`config.mk`:
```
export PLATFORM = ihp-sg13g2
export DESIGN_NAME = seg_display_scheduler_flat
export DESIGN_NICKNAME = d
export VERILOG_FILES = /design/src/rtl/seg_display_scheduler_if.sv /design/src/rtl/seg_display_scheduler.sv /design/src/flat_wrapper.sv
export SDC_FILE = /design/constraint.sdc
export NUM_CORES = 1
export LEC_CHECK = 0
export ABC_AREA = 1
export BUFFER_PORTS_ARGS = -buffer_cell sg13g2_buf_2
export CORE_MARGIN = 20
export CORE_UTILIZATION = 49
export DETAILED_ROUTE_END_ITERATION = 7
export GPL_TIMING_DRIVEN = 0
export PLACE_DENSITY_LB_ADDON = 0.1
export SLEW_MARGIN = 20
export SYNTH_ARGS = -nofsm -noshare
export SYNTH_HDL_FRONTEND = slang
export SYNTH_SLANG_ARGS = --single-unit
```
`constraint.sdc`:
```
create_clock -name clk_in -period 1.2 [get_ports clk_in]
set_input_delay 0.12 -clock clk_in [delete_from_list [all_inputs] [get_ports clk_in]]
set_output_delay 0.12 -clock clk_in [all_outputs]
set_load 0.05 [all_outputs]
```
`src/rtl/seg_display_scheduler_if.sv`:
```
`default_nettype none
// ============================================================================
// Module   : seg_display_scheduler_if
// Purpose  : Source-side buses and scan-driver outputs of the display scheduler.
// Revision : 1.0 - initial release
// ============================================================================
interface seg_display_scheduler_if;
  logic [23:0] bg_data;
  logic [5:0]  bg_en;
  logic [5:0]  bg_dot;
  logic        fg_req;
  logic [23:0] fg_data;
  logic [5:0]  fg_en;
  logic [5:0]  fg_dot;
  logic [15:0] fg_hold_ms;
  logic        fg_blink;
  logic        fg_ack;
  logic        fg_active;
  logic [3:0]  seg_data_1;
  logic [3:0]  seg_data_2;
  logic [3:0]  seg_data_3;
  logic [3:0]  seg_data_4;
  logic [3:0]  seg_data_5;
  logic [3:0]  seg_data_6;
  logic [5:0]  seg_data_en;
  logic [5:0]  seg_dot_en;

  modport master (
    output bg_data, bg_en, bg_dot,
    output fg_req, fg_data, fg_en, fg_dot, fg_hold_ms, fg_blink,
    input  fg_ack, fg_active,
    input  seg_data_1, seg_data_2, seg_data_3, seg_data_4, seg_data_5, seg_data_6,
    input  seg_data_en, seg_dot_en
  );

  modport slave (
    input  bg_data, bg_en, bg_dot,
    input  fg_req, fg_data, fg_en, fg_dot, fg_hold_ms, fg_blink,
    output fg_ack, fg_active,
    output seg_data_1, seg_data_2, seg_data_3, seg_data_4, seg_data_5, seg_data_6,
    output seg_data_en, seg_dot_en
  );
endinterface
`default_nettype wire

```
`src/rtl/seg_display_scheduler.sv`:
```
`default_nettype none
// ============================================================================
// Module   : seg_display_scheduler
// Purpose  : Chooses background or held/blinking foreground message for the
//            6-digit scan driver, with invalid-digit blanking.
// Revision : 1.0 - initial release
// ============================================================================
module seg_display_scheduler #(
  parameter int TICK_DIV = 12000,
  parameter int HOLD_MS  = 2000,
  parameter int BLINK_MS = 250
) (
  input  wire                    clk_in,
  input  wire                    rst_n_in,
  seg_display_scheduler_if.slave bus
);

  localparam int TICK_W  = (TICK_DIV > 1) ? $clog2(TICK_DIV) : 1;
  localparam int BLINK_W = (BLINK_MS > 1) ? $clog2(BLINK_MS) : 1;
  localparam logic [TICK_W-1:0]  c_tick_last    = TICK_W'(TICK_DIV - 1);
  localparam logic [BLINK_W-1:0] c_blink_last   = BLINK_W'(BLINK_MS - 1);
  localparam logic [15:0]        c_hold_default = 16'(HOLD_MS);

  typedef enum logic [0:0] {
    ST_BG   = 1'b0,
    ST_SHOW = 1'b1
  } state_t;

  state_t             r_state;
  state_t             w_state_nx;
  logic [TICK_W-1:0]  r_tick_cnt;
  logic [15:0]        r_hold_cnt;
  logic [15:0]        w_hold_nx;
  logic [BLINK_W-1:0] r_blink_cnt;
  logic [BLINK_W-1:0] w_blink_cnt_nx;
  logic               r_phase_on;
  logic               w_phase_on_nx;
  logic               r_ack;
  logic               r_active;

  logic [23:0]        r_sh_data;
  logic [5:0]         r_sh_en;
  logic [5:0]         r_sh_dot;
  logic               r_sh_blink;

  logic [23:0]        r_seg_data;
  logic [5:0]         r_seg_en;
  logic [5:0]         r_seg_dot;

  logic               w_tick;
  logic               w_capture;
  logic [15:0]        w_hold_sel;
  logic [23:0]        w_src_data;
  logic [5:0]         w_src_en;
  logic [5:0]         w_src_dot;
  logic               w_src_blink;
  logic               w_blank;
  logic [5:0]         w_digit_ok;

  assign w_tick     = (r_tick_cnt == c_tick_last);
  assign w_capture  = bus.fg_req && !r_ack;
  assign w_hold_sel = (bus.fg_hold_ms == 16'd0) ? c_hold_default : bus.fg_hold_ms;

  // Next timing state; a capture overrides any tick arriving in the same cycle.
  always_comb begin
    w_state_nx     = r_state;
    w_hold_nx      = r_hold_cnt;
    w_blink_cnt_nx = r_blink_cnt;
    w_phase_on_nx  = r_phase_on;
    if (w_capture) begin
      w_state_nx     = ST_SHOW;
      w_hold_nx      = w_hold_sel;
      w_blink_cnt_nx = '0;
      w_phase_on_nx  = 1'b1;
    end else if ((r_state == ST_SHOW) && w_tick) begin
      w_hold_nx = r_hold_cnt - 16'd1;
      if (r_hold_cnt == 16'd1) begin
        w_state_nx = ST_BG;
      end
      if (r_blink_cnt == c_blink_last) begin
        w_blink_cnt_nx = '0;
        w_phase_on_nx  = ~r_phase_on;
      end else begin
        w_blink_cnt_nx = r_blink_cnt + 1'b1;
      end
    end
  end

  // Source for the next displayed frame, taken from the next state so the
  // display and fg_active change on the same edge.
  always_comb begin
    w_src_data  = bus.bg_data;
    w_src_en    = bus.bg_en;
    w_src_dot   = bus.bg_dot;
    w_src_blink = 1'b0;
    if (w_capture) begin
      w_src_data  = bus.fg_data;
      w_src_en    = bus.fg_en;
      w_src_dot   = bus.fg_dot;
      w_src_blink = bus.fg_blink;
    end else if (w_state_nx == ST_SHOW) begin
      w_src_data  = r_sh_data;
      w_src_en    = r_sh_en;
      w_src_dot   = r_sh_dot;
      w_src_blink = r_sh_blink;
    end
  end

  assign w_blank = w_src_blink && !w_phase_on_nx;

  for (genvar k = 0; k < 6; k++) begin : g_digit
    assign w_digit_ok[k] = (w_src_data[4*k +: 4] <= 4'd9);
  end

  always_ff @(posedge clk_in or negedge rst_n_in) begin
    if (!rst_n_in) begin
      r_state     <= ST_BG;
      r_tick_cnt  <= '0;
      r_hold_cnt  <= '0;
      r_blink_cnt <= '0;
      r_phase_on  <= 1'b1;
      r_ack       <= 1'b0;
      r_active    <= 1'b0;
      r_sh_data   <= '0;
      r_sh_en     <= '0;
      r_sh_dot    <= '0;
      r_sh_blink  <= 1'b0;
      r_seg_data  <= '0;
      r_seg_en    <= '0;
      r_seg_dot   <= '0;
    end else begin
      r_state     <= w_state_nx;
      r_hold_cnt  <= w_hold_nx;
      r_blink_cnt <= w_blink_cnt_nx;
      r_phase_on  <= w_phase_on_nx;
      r_ack       <= w_capture;
      r_active    <= (w_state_nx == ST_SHOW);

      if (w_capture || w_tick) begin
        r_tick_cnt <= '0;
      end else begin
        r_tick_cnt <= r_tick_cnt + 1'b1;
      end

      if (w_capture) begin
        r_sh_data  <= bus.fg_data;
        r_sh_en    <= bus.fg_en;
        r_sh_dot   <= bus.fg_dot;
        r_sh_blink <= bus.fg_blink;
      end

      // Codes always pass through; only the enables are blanked.
      r_seg_data <= w_src_data;
      r_seg_en   <= w_src_en & w_digit_ok & {6{~w_blank}};
      r_seg_dot  <= w_src_dot & {6{~w_blank}};
    end
  end

  assign bus.fg_ack      = r_ack;
  assign bus.fg_active   = r_active;
  assign bus.seg_data_1  = r_seg_data[3:0];
  assign bus.seg_data_2  = r_seg_data[7:4];
  assign bus.seg_data_3  = r_seg_data[11:8];
  assign bus.seg_data_4  = r_seg_data[15:12];
  assign bus.seg_data_5  = r_seg_data[19:16];
  assign bus.seg_data_6  = r_seg_data[23:20];
  assign bus.seg_data_en = r_seg_en;
  assign bus.seg_dot_en  = r_seg_dot;

endmodule
`default_nettype wire

```
`src/flat_wrapper.sv`:
```
// flat-port wrapper written by rule: the top's interface ports become plain ports
module seg_display_scheduler_flat 
#(
  parameter int TICK_DIV = 12000,
  parameter int HOLD_MS  = 2000,
  parameter int BLINK_MS = 250
)
  (clk_in, rst_n_in, bus_bg_data, bus_bg_en, bus_bg_dot, bus_fg_req, bus_fg_data, bus_fg_en, bus_fg_dot, bus_fg_hold_ms, bus_fg_blink, bus_fg_ack, bus_fg_active, bus_seg_data_1, bus_seg_data_2, bus_seg_data_3, bus_seg_data_4, bus_seg_data_5, bus_seg_data_6, bus_seg_data_en, bus_seg_dot_en);
  seg_display_scheduler_if bus_i ();
  input  wire clk_in;
  input  wire rst_n_in;
  input wire logic [$bits(bus_i.bg_data)-1:0] bus_bg_data;
  input wire logic [$bits(bus_i.bg_en)-1:0] bus_bg_en;
  input wire logic [$bits(bus_i.bg_dot)-1:0] bus_bg_dot;
  input wire logic [$bits(bus_i.fg_req)-1:0] bus_fg_req;
  input wire logic [$bits(bus_i.fg_data)-1:0] bus_fg_data;
  input wire logic [$bits(bus_i.fg_en)-1:0] bus_fg_en;
  input wire logic [$bits(bus_i.fg_dot)-1:0] bus_fg_dot;
  input wire logic [$bits(bus_i.fg_hold_ms)-1:0] bus_fg_hold_ms;
  input wire logic [$bits(bus_i.fg_blink)-1:0] bus_fg_blink;
  output wire logic [$bits(bus_i.fg_ack)-1:0] bus_fg_ack;
  output wire logic [$bits(bus_i.fg_active)-1:0] bus_fg_active;
  output wire logic [$bits(bus_i.seg_data_1)-1:0] bus_seg_data_1;
  output wire logic [$bits(bus_i.seg_data_2)-1:0] bus_seg_data_2;
  output wire logic [$bits(bus_i.seg_data_3)-1:0] bus_seg_data_3;
  output wire logic [$bits(bus_i.seg_data_4)-1:0] bus_seg_data_4;
  output wire logic [$bits(bus_i.seg_data_5)-1:0] bus_seg_data_5;
  output wire logic [$bits(bus_i.seg_data_6)-1:0] bus_seg_data_6;
  output wire logic [$bits(bus_i.seg_data_en)-1:0] bus_seg_data_en;
  output wire logic [$bits(bus_i.seg_dot_en)-1:0] bus_seg_dot_en;
  assign bus_i.bg_data = bus_bg_data;
  assign bus_i.bg_en = bus_bg_en;
  assign bus_i.bg_dot = bus_bg_dot;
  assign bus_i.fg_req = bus_fg_req;
  assign bus_i.fg_data = bus_fg_data;
  assign bus_i.fg_en = bus_fg_en;
  assign bus_i.fg_dot = bus_fg_dot;
  assign bus_i.fg_hold_ms = bus_fg_hold_ms;
  assign bus_i.fg_blink = bus_fg_blink;
  assign bus_fg_ack = bus_i.fg_ack;
  assign bus_fg_active = bus_i.fg_active;
  assign bus_seg_data_1 = bus_i.seg_data_1;
  assign bus_seg_data_2 = bus_i.seg_data_2;
  assign bus_seg_data_3 = bus_i.seg_data_3;
  assign bus_seg_data_4 = bus_i.seg_data_4;
  assign bus_seg_data_5 = bus_i.seg_data_5;
  assign bus_seg_data_6 = bus_i.seg_data_6;
  assign bus_seg_data_en = bus_i.seg_data_en;
  assign bus_seg_dot_en = bus_i.seg_dot_en;
  seg_display_scheduler #(.TICK_DIV(TICK_DIV), .HOLD_MS(HOLD_MS), .BLINK_MS(BLINK_MS)) u_core (.clk_in(clk_in), .rst_n_in(rst_n_in), .bus(bus_i));
endmodule
```
# [Word-level counts from Yosys, hierarchy flattened]
# Index checks and enable logic that the tools add are counted.
[classes] add_sub_neg=3 multipliers=0 div_mod_pow=0 order_cmp=6 eq_ne=3 shifts=0 muxes=21 bitwise=5 n_reduce_logical=8
[ops] cell="2-to-1 mux 16 bit" count=3
[ops] cell="2-to-1 mux 24 bit" count=2
[ops] cell="<= comparator 4 bit (second input constant)" count=6
[ops] cell="2-to-1 mux 6 bit" count=4
[ops] cell="2-to-1 mux 8 bit" count=3
[ops] cell="AND 6 bit" count=3
[ops] cell="equality test 16 x 1 -> 1 bit (second input constant)" count=1
[ops] cell="zero test 16 bit" count=1
[ops] cell="subtractor 16 x 1 -> 16 bit (second input constant)" count=1
[ops] cell="adder 14 x 1 -> 14 bit (second input constant)" count=1
[ops] cell="equality test 14 bit (second input constant)" count=1
[ops] cell="2-to-1 mux 14 bit" count=1
[ops] cell="adder 8 x 1 -> 8 bit (second input constant)" count=1
[ops] cell="equality test 8 bit (second input constant)" count=1
[ops] cell="2-to-1 mux 1 bit" count=8
[ops] cell="logical AND 1 bit" count=3
[ops] cell="zero test 1 bit" count=2
[ops] cell="inverter 1 bit" count=2
[ops] cell="nonzero test 2 bit" count=1
[ops] cell="logical OR 1 bit" count=1
[word_totals] ff_bits=114 latchBits=0 mem_bits_rw=0 romBits=0 input_bits=92 elab_cells=59 n_memories=0

# [Longest topological paths before layout]
# Gate-level depths: netlist of run 1.
[logic_depth] depth_word=9 mapped_depth=14 depth_no_buf=13

# [Worst setup path before layout of run 1]
# No wires, ideal clock.
[synth_path] kind="flip-flop to flip-flop" from="register u_core.r_tick_cnt[0]" to="register u_core.r_seg_en[0], in the netlist u_core.bus.seg_data_en[0]" t_arrival_ps=1154 slack_ps=-76 stages_incl_launch_ff=13 n_path_buf=2 period_less_slack_ps=1276 path_cell_list="dfrbpq_1 > nand2_2 > nor2b_2 > nand2_2 > inv_4 > nand4_1 > buf_4 > nor2_2 > xor2_1 > nand3_1 > buf_8 > nand2_2 > a21oi_2"
[synth_between] elab_chain_len=9 word_cells_on_any_way=18
[synth_rtl] element="from (decl)" line="seg_display_scheduler.sv:31" source="logic [TICK_W-1:0] r_tick_cnt;"
[synth_rtl] element="from (signal assigned)" line="seg_display_scheduler.sv:142" source="r_tick_cnt <= r_tick_cnt + 1'b1;"
[synth_rtl] element="equality test 14 bit (*)" line="seg_display_scheduler.sv:60" source="assign w_tick = (r_tick_cnt == c_tick_last);"
[synth_rtl] element="logical AND 1 bit (*)" line="seg_display_scheduler.sv:75" source="end else if ((r_state == ST_SHOW) && w_tick) begin"
[synth_rtl] element="2-to-1 mux 1 bit" line="seg_display_scheduler.sv:75"
[synth_rtl] element="2-to-1 mux 1 bit" line="seg_display_scheduler.sv:70" source="if (w_capture) begin"
[synth_rtl] element="2-to-1 mux 24 bit or 2-to-1 mux 1 bit (tied branches)" line="seg_display_scheduler.sv:101" source="end else if (w_state_nx == ST_SHOW) begin"
[synth_rtl] element="2-to-1 mux 24 bit or 2-to-1 mux 1 bit (tied branches)" line="seg_display_scheduler.sv:96" source="if (w_capture) begin"
[synth_rtl] element="<= comparator 4 bit or logical AND 1 bit (tied branches)" line="seg_display_scheduler.sv:112, seg_display_scheduler.sv:109"
[synth_rtl] element="AND 6 bit or inverter 1 bit (tied branches)" line="seg_display_scheduler.sv:154" source="r_seg_en <= w_src_en & w_digit_ok & {6{~w_blank}};"
[synth_rtl] element="AND 6 bit (*)" line="seg_display_scheduler.sv:154"
[synth_rtl] element="to (signal assigned)" line="seg_display_scheduler.sv:154"
[synth_rtl] element="to (decl)" line="seg_display_scheduler.sv:47" source="logic [5:0] r_seg_en;"
# Mark *: on every way between the ends. The rest lies on a longest branch, timed or not.
# A chain may end at the register's enable or synchronous reset.

# [Final worst setup path of run 1]
[layout_path] from="register u_core.r_tick_cnt[13]" to="register u_core.r_seg_dot[5], in the netlist u_core.bus.seg_dot_en[5]"
[layout_between] elab_chain_len=9 word_cells_on_any_way=14
[layout_rtl] element="equality test 14 bit (*)" line="seg_display_scheduler.sv:60"
[layout_rtl] element="logical AND 1 bit (*)" line="seg_display_scheduler.sv:75"
[layout_rtl] element="2-to-1 mux 1 bit" line="seg_display_scheduler.sv:75"
[layout_rtl] element="2-to-1 mux 1 bit" line="seg_display_scheduler.sv:70"
[layout_rtl] element="2-to-1 mux 1 bit" line="seg_display_scheduler.sv:101"
[layout_rtl] element="2-to-1 mux 1 bit" line="seg_display_scheduler.sv:96"
[layout_rtl] element="logical AND 1 bit" line="seg_display_scheduler.sv:109" source="assign w_blank = w_src_blink && !w_phase_on_nx;"
[layout_rtl] element="inverter 1 bit" line="seg_display_scheduler.sv:155" source="r_seg_dot <= w_src_dot & {6{~w_blank}};"
[layout_rtl] element="AND 6 bit (*)" line="seg_display_scheduler.sv:155"
[layout_rtl] element="to (signal assigned)" line="seg_display_scheduler.sv:155"
[layout_rtl] element="to (decl)" line="seg_display_scheduler.sv:48" source="logic [5:0] r_seg_dot;"
# Marks and branches as above.

==> impl_metrics.env, run 1 <==
export IMPL_root_buffer="buf_8"
export IMPL_setup_violations=67
export IMPL_wl_per_cell_um=29.63
export IMPL_crit_arrival_ns=1.79
export IMPL_cp_max_fo=7
export IMPL_drv_cap=0
export IMPL_path_cells="nand3_1 > nor2_1 > nand4_1 > buf_4 > nor2_2 > xor2_1 > nand3_1 > buf_8 > inv_8 > a21oi_2"
export IMPL_core_rowCount=37
export IMPL_path_buf_inv=3
export IMPL_first_iter_violations=337
export IMPL_max_freq_mhz=641.9
export IMPL_synthTopCellsByArea="dfrbpq_1 56%, nand2_1 11%, o21ai_1 6.6%, nor2_1 3.9%, inv_1 3.6%"
export IMPL_p_leak_nw=420.1
export IMPL_timing_final_hold_violations=0
export IMPL_post_place_cells=798
export IMPL_run_status="finished with violations"
export IMPL_yosys_register_bits=114
export IMPL_final_nets=1097
export IMPL_crit_slowest_cell="dfrbpq_1"
export IMPL_yosysTopAreaCell="dfrbpq_1"
export IMPL_drc=0
export IMPL_grt_overflow=0
export IMPL_place_gp_congestion=0.5745
export IMPL_violations="max-fanout violations, negative setup slack"
export IMPL_tapCellCount=0
export IMPL_via_count=5936
export IMPL_fp_dieH_um=182.6
export IMPL_slew_violations=0
export IMPL_max_slew_margin_rel_pct=88.97
export IMPL_place_hpwl_um=17400
export IMPL_ys_seq_area_share_pct=56.08
export IMPL_num_antenna_cells=0
export IMPL_cts_tree="built"
export IMPL_utilization_pct=82.86
export IMPL_peakVddDrop_mv=12.98
export IMPL_path_clk_slew_ns=0.02
export IMPL_skew_ns=0.005408
export IMPL_wl_metal2_um=15990
export IMPL_slowest_delay_ns=0.23
export IMPL_drv_fanout=1
export IMPL_io_buffers=129
export IMPL_viasPerCell=5.837
export IMPL_initial_core_util_pct=50.12
export IMPL_track_usage_pct=11.49
export IMPL_wl_metal4_um=2048
export IMPL_synth_top_area_share_pct=56.08
export IMPL_power_density_nw_per_um2=795.8
export IMPL_final_common_cell="buf_2"
export IMPL_drt_first_pass_iters=5
export IMPL_worst_endpoint_required_ns=1.43
export IMPL_drtAntennaViolNets=0
export IMPL_cts_sinks=114
export IMPL_period_needed_ns=1.558
export IMPL_syn_instance_count=626
export IMPL_cts_htree_levels=5
export IMPL_dieWidth_um=182.6
export IMPL_dieArea_sq_um=33330
export IMPL_n_fill_cell=636
export IMPL_clock_path_buffers=3
export IMPL_grt_pass1_vias=5948
export IMPL_syn_area_per_cell_sq_um=15.91
export IMPL_cp_top_family="simple AND/OR/NAND/NOR gates"
export IMPL_layout_setup_ws_ns=-0.3578
export IMPL_layout_common_cells="150 x buf_2, 103 x nand2_1, 99 x dfrbpq_1"
export IMPL_worst_pin_slew_ns=0.2767
export IMPL_drive_gt1_share_pct=40.71
export IMPL_io_pins=130
export IMPL_finalCritPeriodShare_pct=129.8
export IMPL_fin_setup_tns_ns=-15.82
export IMPL_syn_to_final_growth_pct=65.33
export IMPL_grt_pass1_wl_um=43010
export IMPL_cp_end_kind="flop"
export IMPL_cts_buffers=49
export IMPL_yosysWarnings=1
export IMPL_core_area_sq_um=19870
export IMPL_syn_num_nets=718
export IMPL_wl_metal3_um=12070
export IMPL_drt_total_wl_um=30130
export IMPL_grt_setup_unrepaired="yes"
export IMPL_cp_common_cell="nand3_1"
export IMPL_finalPower_mw=13.10
export IMPL_syn_area_sq_um=9959
export IMPL_hp_class="in2reg"
export IMPL_timing_hold_ws_ns=0.01896
export IMPL_clk_latency_ns=0.37
export IMPL_layoutNonFillerInstCount=1017
export IMPL_antenna_found_initial=0
export IMPL_path_class="reg2reg"
export IMPL_cp_start_kind="flop"
export IMPL_grt_start_max_net_pins=17
export IMPL_ys_types=33
==> worst paths after layout <==
check,from,to,slack [ns],depth (start not counted)
worst min register to register,u_core.r_sh_en[4],u_core.r_sh_en[4],0.29,2
max in group asynchronous,rst_n_in,u_core.bus.seg_data_en[2],0.29,5
min in group asynchronous,rst_n_in,u_core.r_sh_dot[5],0.27,3
worst max-delay path,u_core.r_tick_cnt[13],u_core.bus.seg_dot_en[5],-0.36,10
worst max register to register,u_core.r_tick_cnt[13],u_core.bus.seg_dot_en[5],-0.36,10
worst min-delay path,bus_fg_hold_ms[6],u_core.r_hold_cnt[6],0.02,3
==> layer usage <==
layer	GRT usage [%]	vias to the layer above	share of wire [%]
Metal1	-	2863	-
Metal4	0.4317	2	6.8
Metal5	0	-	0.083
Metal2	30.85	2794	53
Metal3	16.46	277	40
==> worst min-delay path, cell delays in order <==
cell	delay, ns
buf_2	0.06
o21ai_1	0.10
o21ai_1	0.06
==> through the flow <==
| stage | instance area (sq um) | setup slack (ns) |
|---|---|---|
| after CTS | 16130 | -0.1967 |
| after detailed placement | 11450 | -0.7656 |
| after global placement | 11130 | -0.5755 |
| final | 16470 | -0.3578 |
| after floorplan | 9963 | -0.06742 |
| after global routing | 16470 | -0.4587 |
==> sequential cells by signal (all words and copies together) (netlist names), 6 cells and up <==
signal                  cells
u_core.bus.seg_data_en      6
u_core.bus.seg_dot_en       6
u_core.r_blink_cnt          8
u_core.r_hold_cnt          16
u_core.r_seg_data          24
u_core.r_sh_data           24
u_core.r_sh_dot             6
u_core.r_sh_en              6
u_core.r_tick_cnt          14
==> report_power, final <==
part           switching (mW)  internal, mW
logic                   0.939         0.784
clock network            1.65          3.98
registers               0.112          5.64
==> cell usage after synthesis <==
library cell  instances
xnor2_1               2
inv_2                 2
nor4_1                4
and3_1                1
a21oi_1              17
inv_1                65
nand2_2              27
nand3_1              10
nor3_1               17
inv_4                 1
nand2_1             146
nor2b_1               7
xor2_1                3
nor4_2                1
nor2_1               54
inv_8                 1
buf_8                 4
a21oi_2              13
buf_2                13
dfrbpq_1            114
and2_1                1
nand2b_1             14
a221oi_1              2
nand4_1               6
nand3b_1              1
a22oi_1               5
buf_4                 4
nor3_2                3
nor2_2                6
nor2b_2               3
buf_1                 6
o21ai_1              72
a21o_1                1
==> repair_timing <==
item | 4_1_cts | 5_1_grt
setup buffers | 92 | 24
hold buffers | 67 | 0
endpoints found under the hold margin | 75 | 0
resized for setup | 187 | 71
pin swaps | 46 | 44
setup endpoints to repair | 98 | 98
==> logic make-up after synthesis <==
| kind of cell | synth area share [%] |
|---|---|
| simple gates | 25.09 |
| flops | 56.08 |
| buf+inv | 7.142 |
| xor+xnor | 0.7287 |
| compound gates | 10.97 |
==> area by class of cell <==
type	instances	area, sq um	area share (%)
Sequential cell	114	5612	34.08
Timing Repair Buffer	329	4133	25.10
Multi-Input combinational cell	416	3975	24.14
Clock buffer	49	1504	9.135
Buffer	26	722.1	4.386
Inverter	69	442.7	2.689
Clock inverter	14	76.20	0.4628
Power figures use the tool's default switching activity.
==> run 2: changes to the inputs <==
- RECOVER_POWER: unset -> 25
==> run 2 against run 1 <==
Against the previous run: clock skew is essentially flat; via count about the same; clock power about the same; clock-buffer cell count unchanged; final cell count is the same; combinational power about the same; the flow still finishes with violations (max-fanout violations, negative setup slack); setup slack is essentially flat; highest routed layer unchanged; register-to-register slack barely moved; critical path depth stayed put; fmax about the same; flip-flop and latch count stayed put.
==> impl_metrics.env, run 2 (synthesis gave the netlist of run 1 again) <==
export IMPL_run_status="finished with violations"
export IMPL_violations="max-fanout violations, negative setup slack"
export IMPL_antenna_found_initial=0
export IMPL_root_buffer="buf_8"
export IMPL_path_class="reg2reg"
export IMPL_core_area_sq_um=19870
export IMPL_cts_htree_levels=5
export IMPL_setup_violations=67
export IMPL_wl_metal3_um=12080
export IMPL_grt_pass1_vias=5948
export IMPL_cp_max_fo=7
export IMPL_finalCritPeriodShare_pct=129.8
export IMPL_clk_latency_ns=0.37
export IMPL_wl_metal2_um=16000
export IMPL_path_clk_slew_ns=0.02
export IMPL_drv_cap=0
export IMPL_place_gp_congestion=0.5745
export IMPL_cts_tree="built"
export IMPL_grt_setup_unrepaired="yes"
export IMPL_drv_fanout=1
export IMPL_n_fill_cell=635
export IMPL_fin_setup_tns_ns=-15.82
export IMPL_drive_gt1_share_pct=40.61
export IMPL_largest_registers="u_core.r_seg_data (24), u_core.r_sh_data (24), u_core.r_hold_cnt (16)"
export IMPL_tapCellCount=0
export IMPL_skew_ns=0.005408
export IMPL_num_antenna_cells=0
export IMPL_power_density_nw_per_um2=795.9
export IMPL_wl_metal4_um=2032
export IMPL_fp_dieH_um=182.6
export IMPL_grt_overflow=0
export IMPL_io_buffers=129
export IMPL_max_freq_mhz=641.9
export IMPL_grt_start_max_net_pins=17
export IMPL_slew_violations=0
export IMPL_viasPerCell=5.842
export IMPL_final_nets=1097
export IMPL_cts_sinks=114
export IMPL_core_rowCount=37
export IMPL_hp_class="in2reg"
export IMPL_via_count=5941
export IMPL_drtAntennaViolNets=0
export IMPL_initial_core_util_pct=50.12
export IMPL_max_slew_margin_rel_pct=88.94
export IMPL_dieWidth_um=182.6
export IMPL_syn_to_final_growth_pct=65.31
export IMPL_io_pins=130
export IMPL_dieArea_sq_um=33330
export IMPL_drt_first_pass_iters=5
export IMPL_first_iter_violations=338
export IMPL_place_hpwl_um=17400
export IMPL_drc=0
export IMPL_timing_final_hold_violations=0
export IMPL_p_leak_nw=420.5
export IMPL_layout_setup_ws_ns=-0.3578
export IMPL_cp_start_kind="flop"
export IMPL_layout_common_cells="149 x buf_2, 103 x nand2_1, 99 x dfrbpq_1"
export IMPL_ff_latch_area_sq_um=5612
export IMPL_track_usage_pct=11.49
export IMPL_worst_pin_slew_ns=0.2772
export IMPL_clock_path_buffers=3
export IMPL_cp_end_kind="flop"
export IMPL_drt_total_wl_um=30140
export IMPL_crit_arrival_ns=1.79
export IMPL_multi_input_area_sq_um=3975
export IMPL_final_common_cell="buf_2"
export IMPL_grt_pass1_wl_um=43010
export IMPL_worst_endpoint_required_ns=1.43
export IMPL_period_needed_ns=1.558
export IMPL_timing_hold_ws_ns=0.01896
export IMPL_cts_buffers=49
export IMPL_peakVddDrop_mv=12.98
export IMPL_wl_per_cell_um=29.63
## run 2: changes by cell type in the layout (fill, tap and decap cells not counted)
cell	before	now
buf_1	82	83
buf_2	150	149
## run 2: final cells by class
class / count / share of cell area (%)
buffer: 26 / 4.386
inverter: 69 / 2.689
clock inverter: 14 / 0.4629
clock buffer: 49 / 9.136
multi-input combinational: 416 / 24.15
sequential: 114 / 34.09
timing repair buffer: 329 / 25.09
## run 2: power breakdown
group	switching (mW)	internal, mW
clock	1.65	3.98
sequential	0.112	5.64
combinational	0.939	0.784
total	2.70	10.4
## run 2: worst paths after layout
check	slack (ns)	to	start	cells past startpoint
setup / recovery	-0.36	u_core.bus.seg_dot_en[5]	u_core.r_tick_cnt[13]	10
hold / removal	0.02	u_core.r_hold_cnt[6]	bus_fg_hold_ms[6]	3
setup reg to reg	-0.36	u_core.bus.seg_dot_en[5]	u_core.r_tick_cnt[13]	10
hold reg to reg	0.29	u_core.r_sh_en[4]	u_core.r_sh_en[4]	2
max in group asynchronous	0.29	u_core.bus.seg_data_en[2]	rst_n_in	5
min in group asynchronous	0.27	u_core.r_sh_dot[5]	rst_n_in	3
## run 2: what timing repair did
action	4_1_cts	5_1_grt
gates cloned	0	0
setup endpoints to repair	98	98
hold endpoints to repair	75	0
gates resized for setup	187	71
setup buffers	92	24
hold buffers	67	0
pin swaps	46	44
## run 2: per-stage QoR
stage | worst slack (ns) | utilization, % | power, mW | std cells | instance area (sq um)
2_1_floorplan | -0.06742 | - | 6.491 | 626 | 9963
3_3_place_gp | -0.5755 | 56.03 | 6.909 | 755 | 11130
3_5_place_dp | -0.7656 | 57.60 | 6.955 | 798 | 11450
4_1_cts | -0.1967 | 81.18 | 12.97 | 1014 | 16130
5_1_grt | -0.4587 | 82.85 | 13.45 | 1017 | 16460
6_report | -0.3578 | 82.85 | 13.10 | 1017 | 16460
## run 2: critical path: stages (launching register included)
cell      delay, ns
dfrbpq_1       0.23
nand3_1        0.14
nor2_1         0.11
nand4_1        0.18
buf_4          0.13
nor2_2         0.08
xor2_1         0.20
nand3_1        0.15
buf_8          0.14
inv_8          0.04
a21oi_2        0.03
## run 2: metal layers
layer	track usage, %	vias up	share of wire, %
Metal1	-	2863	-
Metal2	30.85	2798	53
Metal3	16.46	278	40
Metal4	0.4317	2	6.7
Metal5	0	-	0.083
==> run 3: changes to the inputs <==
- CTS_CLUSTER_SIZE: unset -> 8
- SKIP_CTS_REPAIR_TIMING: unset -> 1
==> run 3 against run 2 <==
Against the previous run: the flow still finishes with violations (max-fanout violations, negative setup slack); first-iteration DRC count down 14%; clock power down 0.7%; sequential power about the same; flip-flop and latch count unchanged; sequential share of layout area up 1.7 points; worst hold slack worse by 0.0066 ns.
==> impl_metrics.env, run 3 (synthesis gave the netlist of run 1 again) <==
export IMPL_run_status="finished with violations"
export IMPL_violations="max-fanout violations, negative setup slack"
export IMPL_power_density_nw_per_um2=824.9
export IMPL_layout_setup_ws_ns=-0.3635
export IMPL_grt_pass1_wl_um=34730
export IMPL_initial_core_util_pct=50.12
export IMPL_grt_start_max_net_pins=17
export IMPL_cts_buffers=49
export IMPL_cts_sinks=114
export IMPL_utilization_pct=78.79
export IMPL_largest_registers="u_core.r_seg_data (24), u_core.r_sh_data (24), u_core.r_hold_cnt (16)"
export IMPL_clk_latency_ns=0.36
export IMPL_final_nets=1055
export IMPL_clock_path_buffers=3
export IMPL_skew_ns=0.008724
export IMPL_drt_first_pass_iters=4
export IMPL_cp_start_kind="flop"
export IMPL_drt_total_wl_um=27320
export IMPL_cts_htree_levels=5
export IMPL_dieWidth_um=182.6
export IMPL_hp_class="in2reg"
export IMPL_core_area_sq_um=19870
export IMPL_num_antenna_cells=0
export IMPL_viasPerCell=5.661
export IMPL_io_buffers=129
export IMPL_finalPower_mw=12.91
export IMPL_drive_gt1_share_pct=38.46
export IMPL_place_hpwl_um=17400
export IMPL_path_class="reg2reg"
export IMPL_antenna_found_initial=0
export IMPL_dieArea_sq_um=33330
export IMPL_root_buffer="buf_8"
export IMPL_timing_final_hold_violations=0
export IMPL_final_common_cell="buf_2"
export IMPL_wl_per_cell_um=28.02
export IMPL_worst_pin_slew_ns=0.2535
export IMPL_grt_pass1_vias=5174
export IMPL_tapCellCount=0
export IMPL_layoutNonFillerInstCount=975
export IMPL_finalCritPeriodShare_pct=130.3
export IMPL_pre_cts_ws_ns=-0.7656
export IMPL_grt_overflow=0
export IMPL_crit_arrival_ns=1.80
export IMPL_place_gp_congestion=0.5745
export IMPL_path_clk_slew_ns=0.02
export IMPL_first_iter_violations=290
export IMPL_track_usage_pct=9.258
export IMPL_via_count=5519
export IMPL_period_needed_ns=1.564
export IMPL_syn_to_final_growth_pct=57.21
export IMPL_r2r_slack_ns=-0.36
export IMPL_drv_fanout=1
export IMPL_slew_violations=0
export IMPL_drv_cap=0
export IMPL_setup_violations=73
export IMPL_fp_dieH_um=182.6
export IMPL_cp_end_kind="flop"
export IMPL_cts_tree="built"
export IMPL_max_freq_mhz=639.6
export IMPL_post_place_cells=798
export IMPL_cp_max_fo=7
export IMPL_grt_setup_unrepaired="yes"
export IMPL_max_slew_margin_rel_pct=89.89
export IMPL_layout_common_cells="149 x buf_2, 116 x nand2_1, 105 x dfrbpq_1"
export IMPL_drtAntennaViolNets=0
export IMPL_worst_endpoint_required_ns=1.44
export IMPL_peakVddDrop_mv=22.02
export IMPL_drc=0
export IMPL_io_pins=130
export IMPL_p_leak_nw=444.3
export IMPL_core_rowCount=37
## run 3: changes by cell type in the layout (fill, tap and decap cells not counted), moves of 7 or more
cell,before,now
nand2_2,70,57
dlygate4sd3_1,67,60
nand2_1,103,116
buf_1,83,58
buf_16,42,34
## run 3: path summary, 6_finish.rpt
check	endpoint	start	cells past startpoint
min in group asynchronous	u_core.r_sh_dot[5]	rst_n_in	3
setup / recovery	u_core.bus.seg_data_en[4]	u_core.r_tick_cnt[8]	11
hold / removal	u_core.bus.seg_dot_en[3]	bus_bg_dot[3]	3
hold reg to reg	u_core.r_sh_dot[1]	u_core.r_sh_dot[1]	2
max in group asynchronous	u_core.bus.seg_data_en[2]	rst_n_in	5
setup reg to reg	u_core.bus.seg_data_en[4]	u_core.r_tick_cnt[8]	11
## run 3: per-stage QoR
| stage | hold slack (ns) | setup TNS (ns) | cell area, sq um |
|---|---|---|---|
| final | 0.01236 | -16.03 | 15660 |
| after global routing | 0.002437 | -23.04 | 15660 |
| after CTS | -0.07376 | -38.56 | 13030 |
| after detailed placement | 0.2583 | -41.85 | 11450 |
| after global placement | 0.2530 | -74.54 | 11130 |
| after floorplan | 0.2170 | -0.7963 | 9963 |
## run 3: where the power goes
part           switching [mW]  total, mW  internal, mW
registers               0.114       5.75          5.64
logic                   0.879       1.57         0.691
clock network            1.61       5.59          3.98
## run 3: area by class of cell
class,instances,area [sq um]
buffer,27,569.7
clock buffer,49,1504
clock inverter,14,76.20
fill,724,4215
inverter,69,422.8
multi-input combinational,416,3905
sequential,114,5601
timing repair buffer,286,3578
## run 3: worst max-delay path, cell delays in order (launching register included)
cell	delay [ns]
dfrbpq_1	0.18
nor2_1	0.12
nand3_1	0.19
nor2_1	0.12
nand4_1	0.16
buf_4	0.13
nor2_2	0.07
xor2_1	0.14
nand3_1	0.13
buf_8	0.14
nand2_2	0.05
a21oi_2	0.03
## run 3: layer usage
metal / track usage, % / part of all wire (%) / up-vias / wire length [um]
Metal4: 0.09443 / 6.0 / 3 / 1626
Metal1: - / - / 2775 / -
Metal3: 15.31 / 42 / 201 / 11470
Metal5: 0 / 0.088 / - / 24
Metal2: 22.43 / 52 / 2540 / 14200
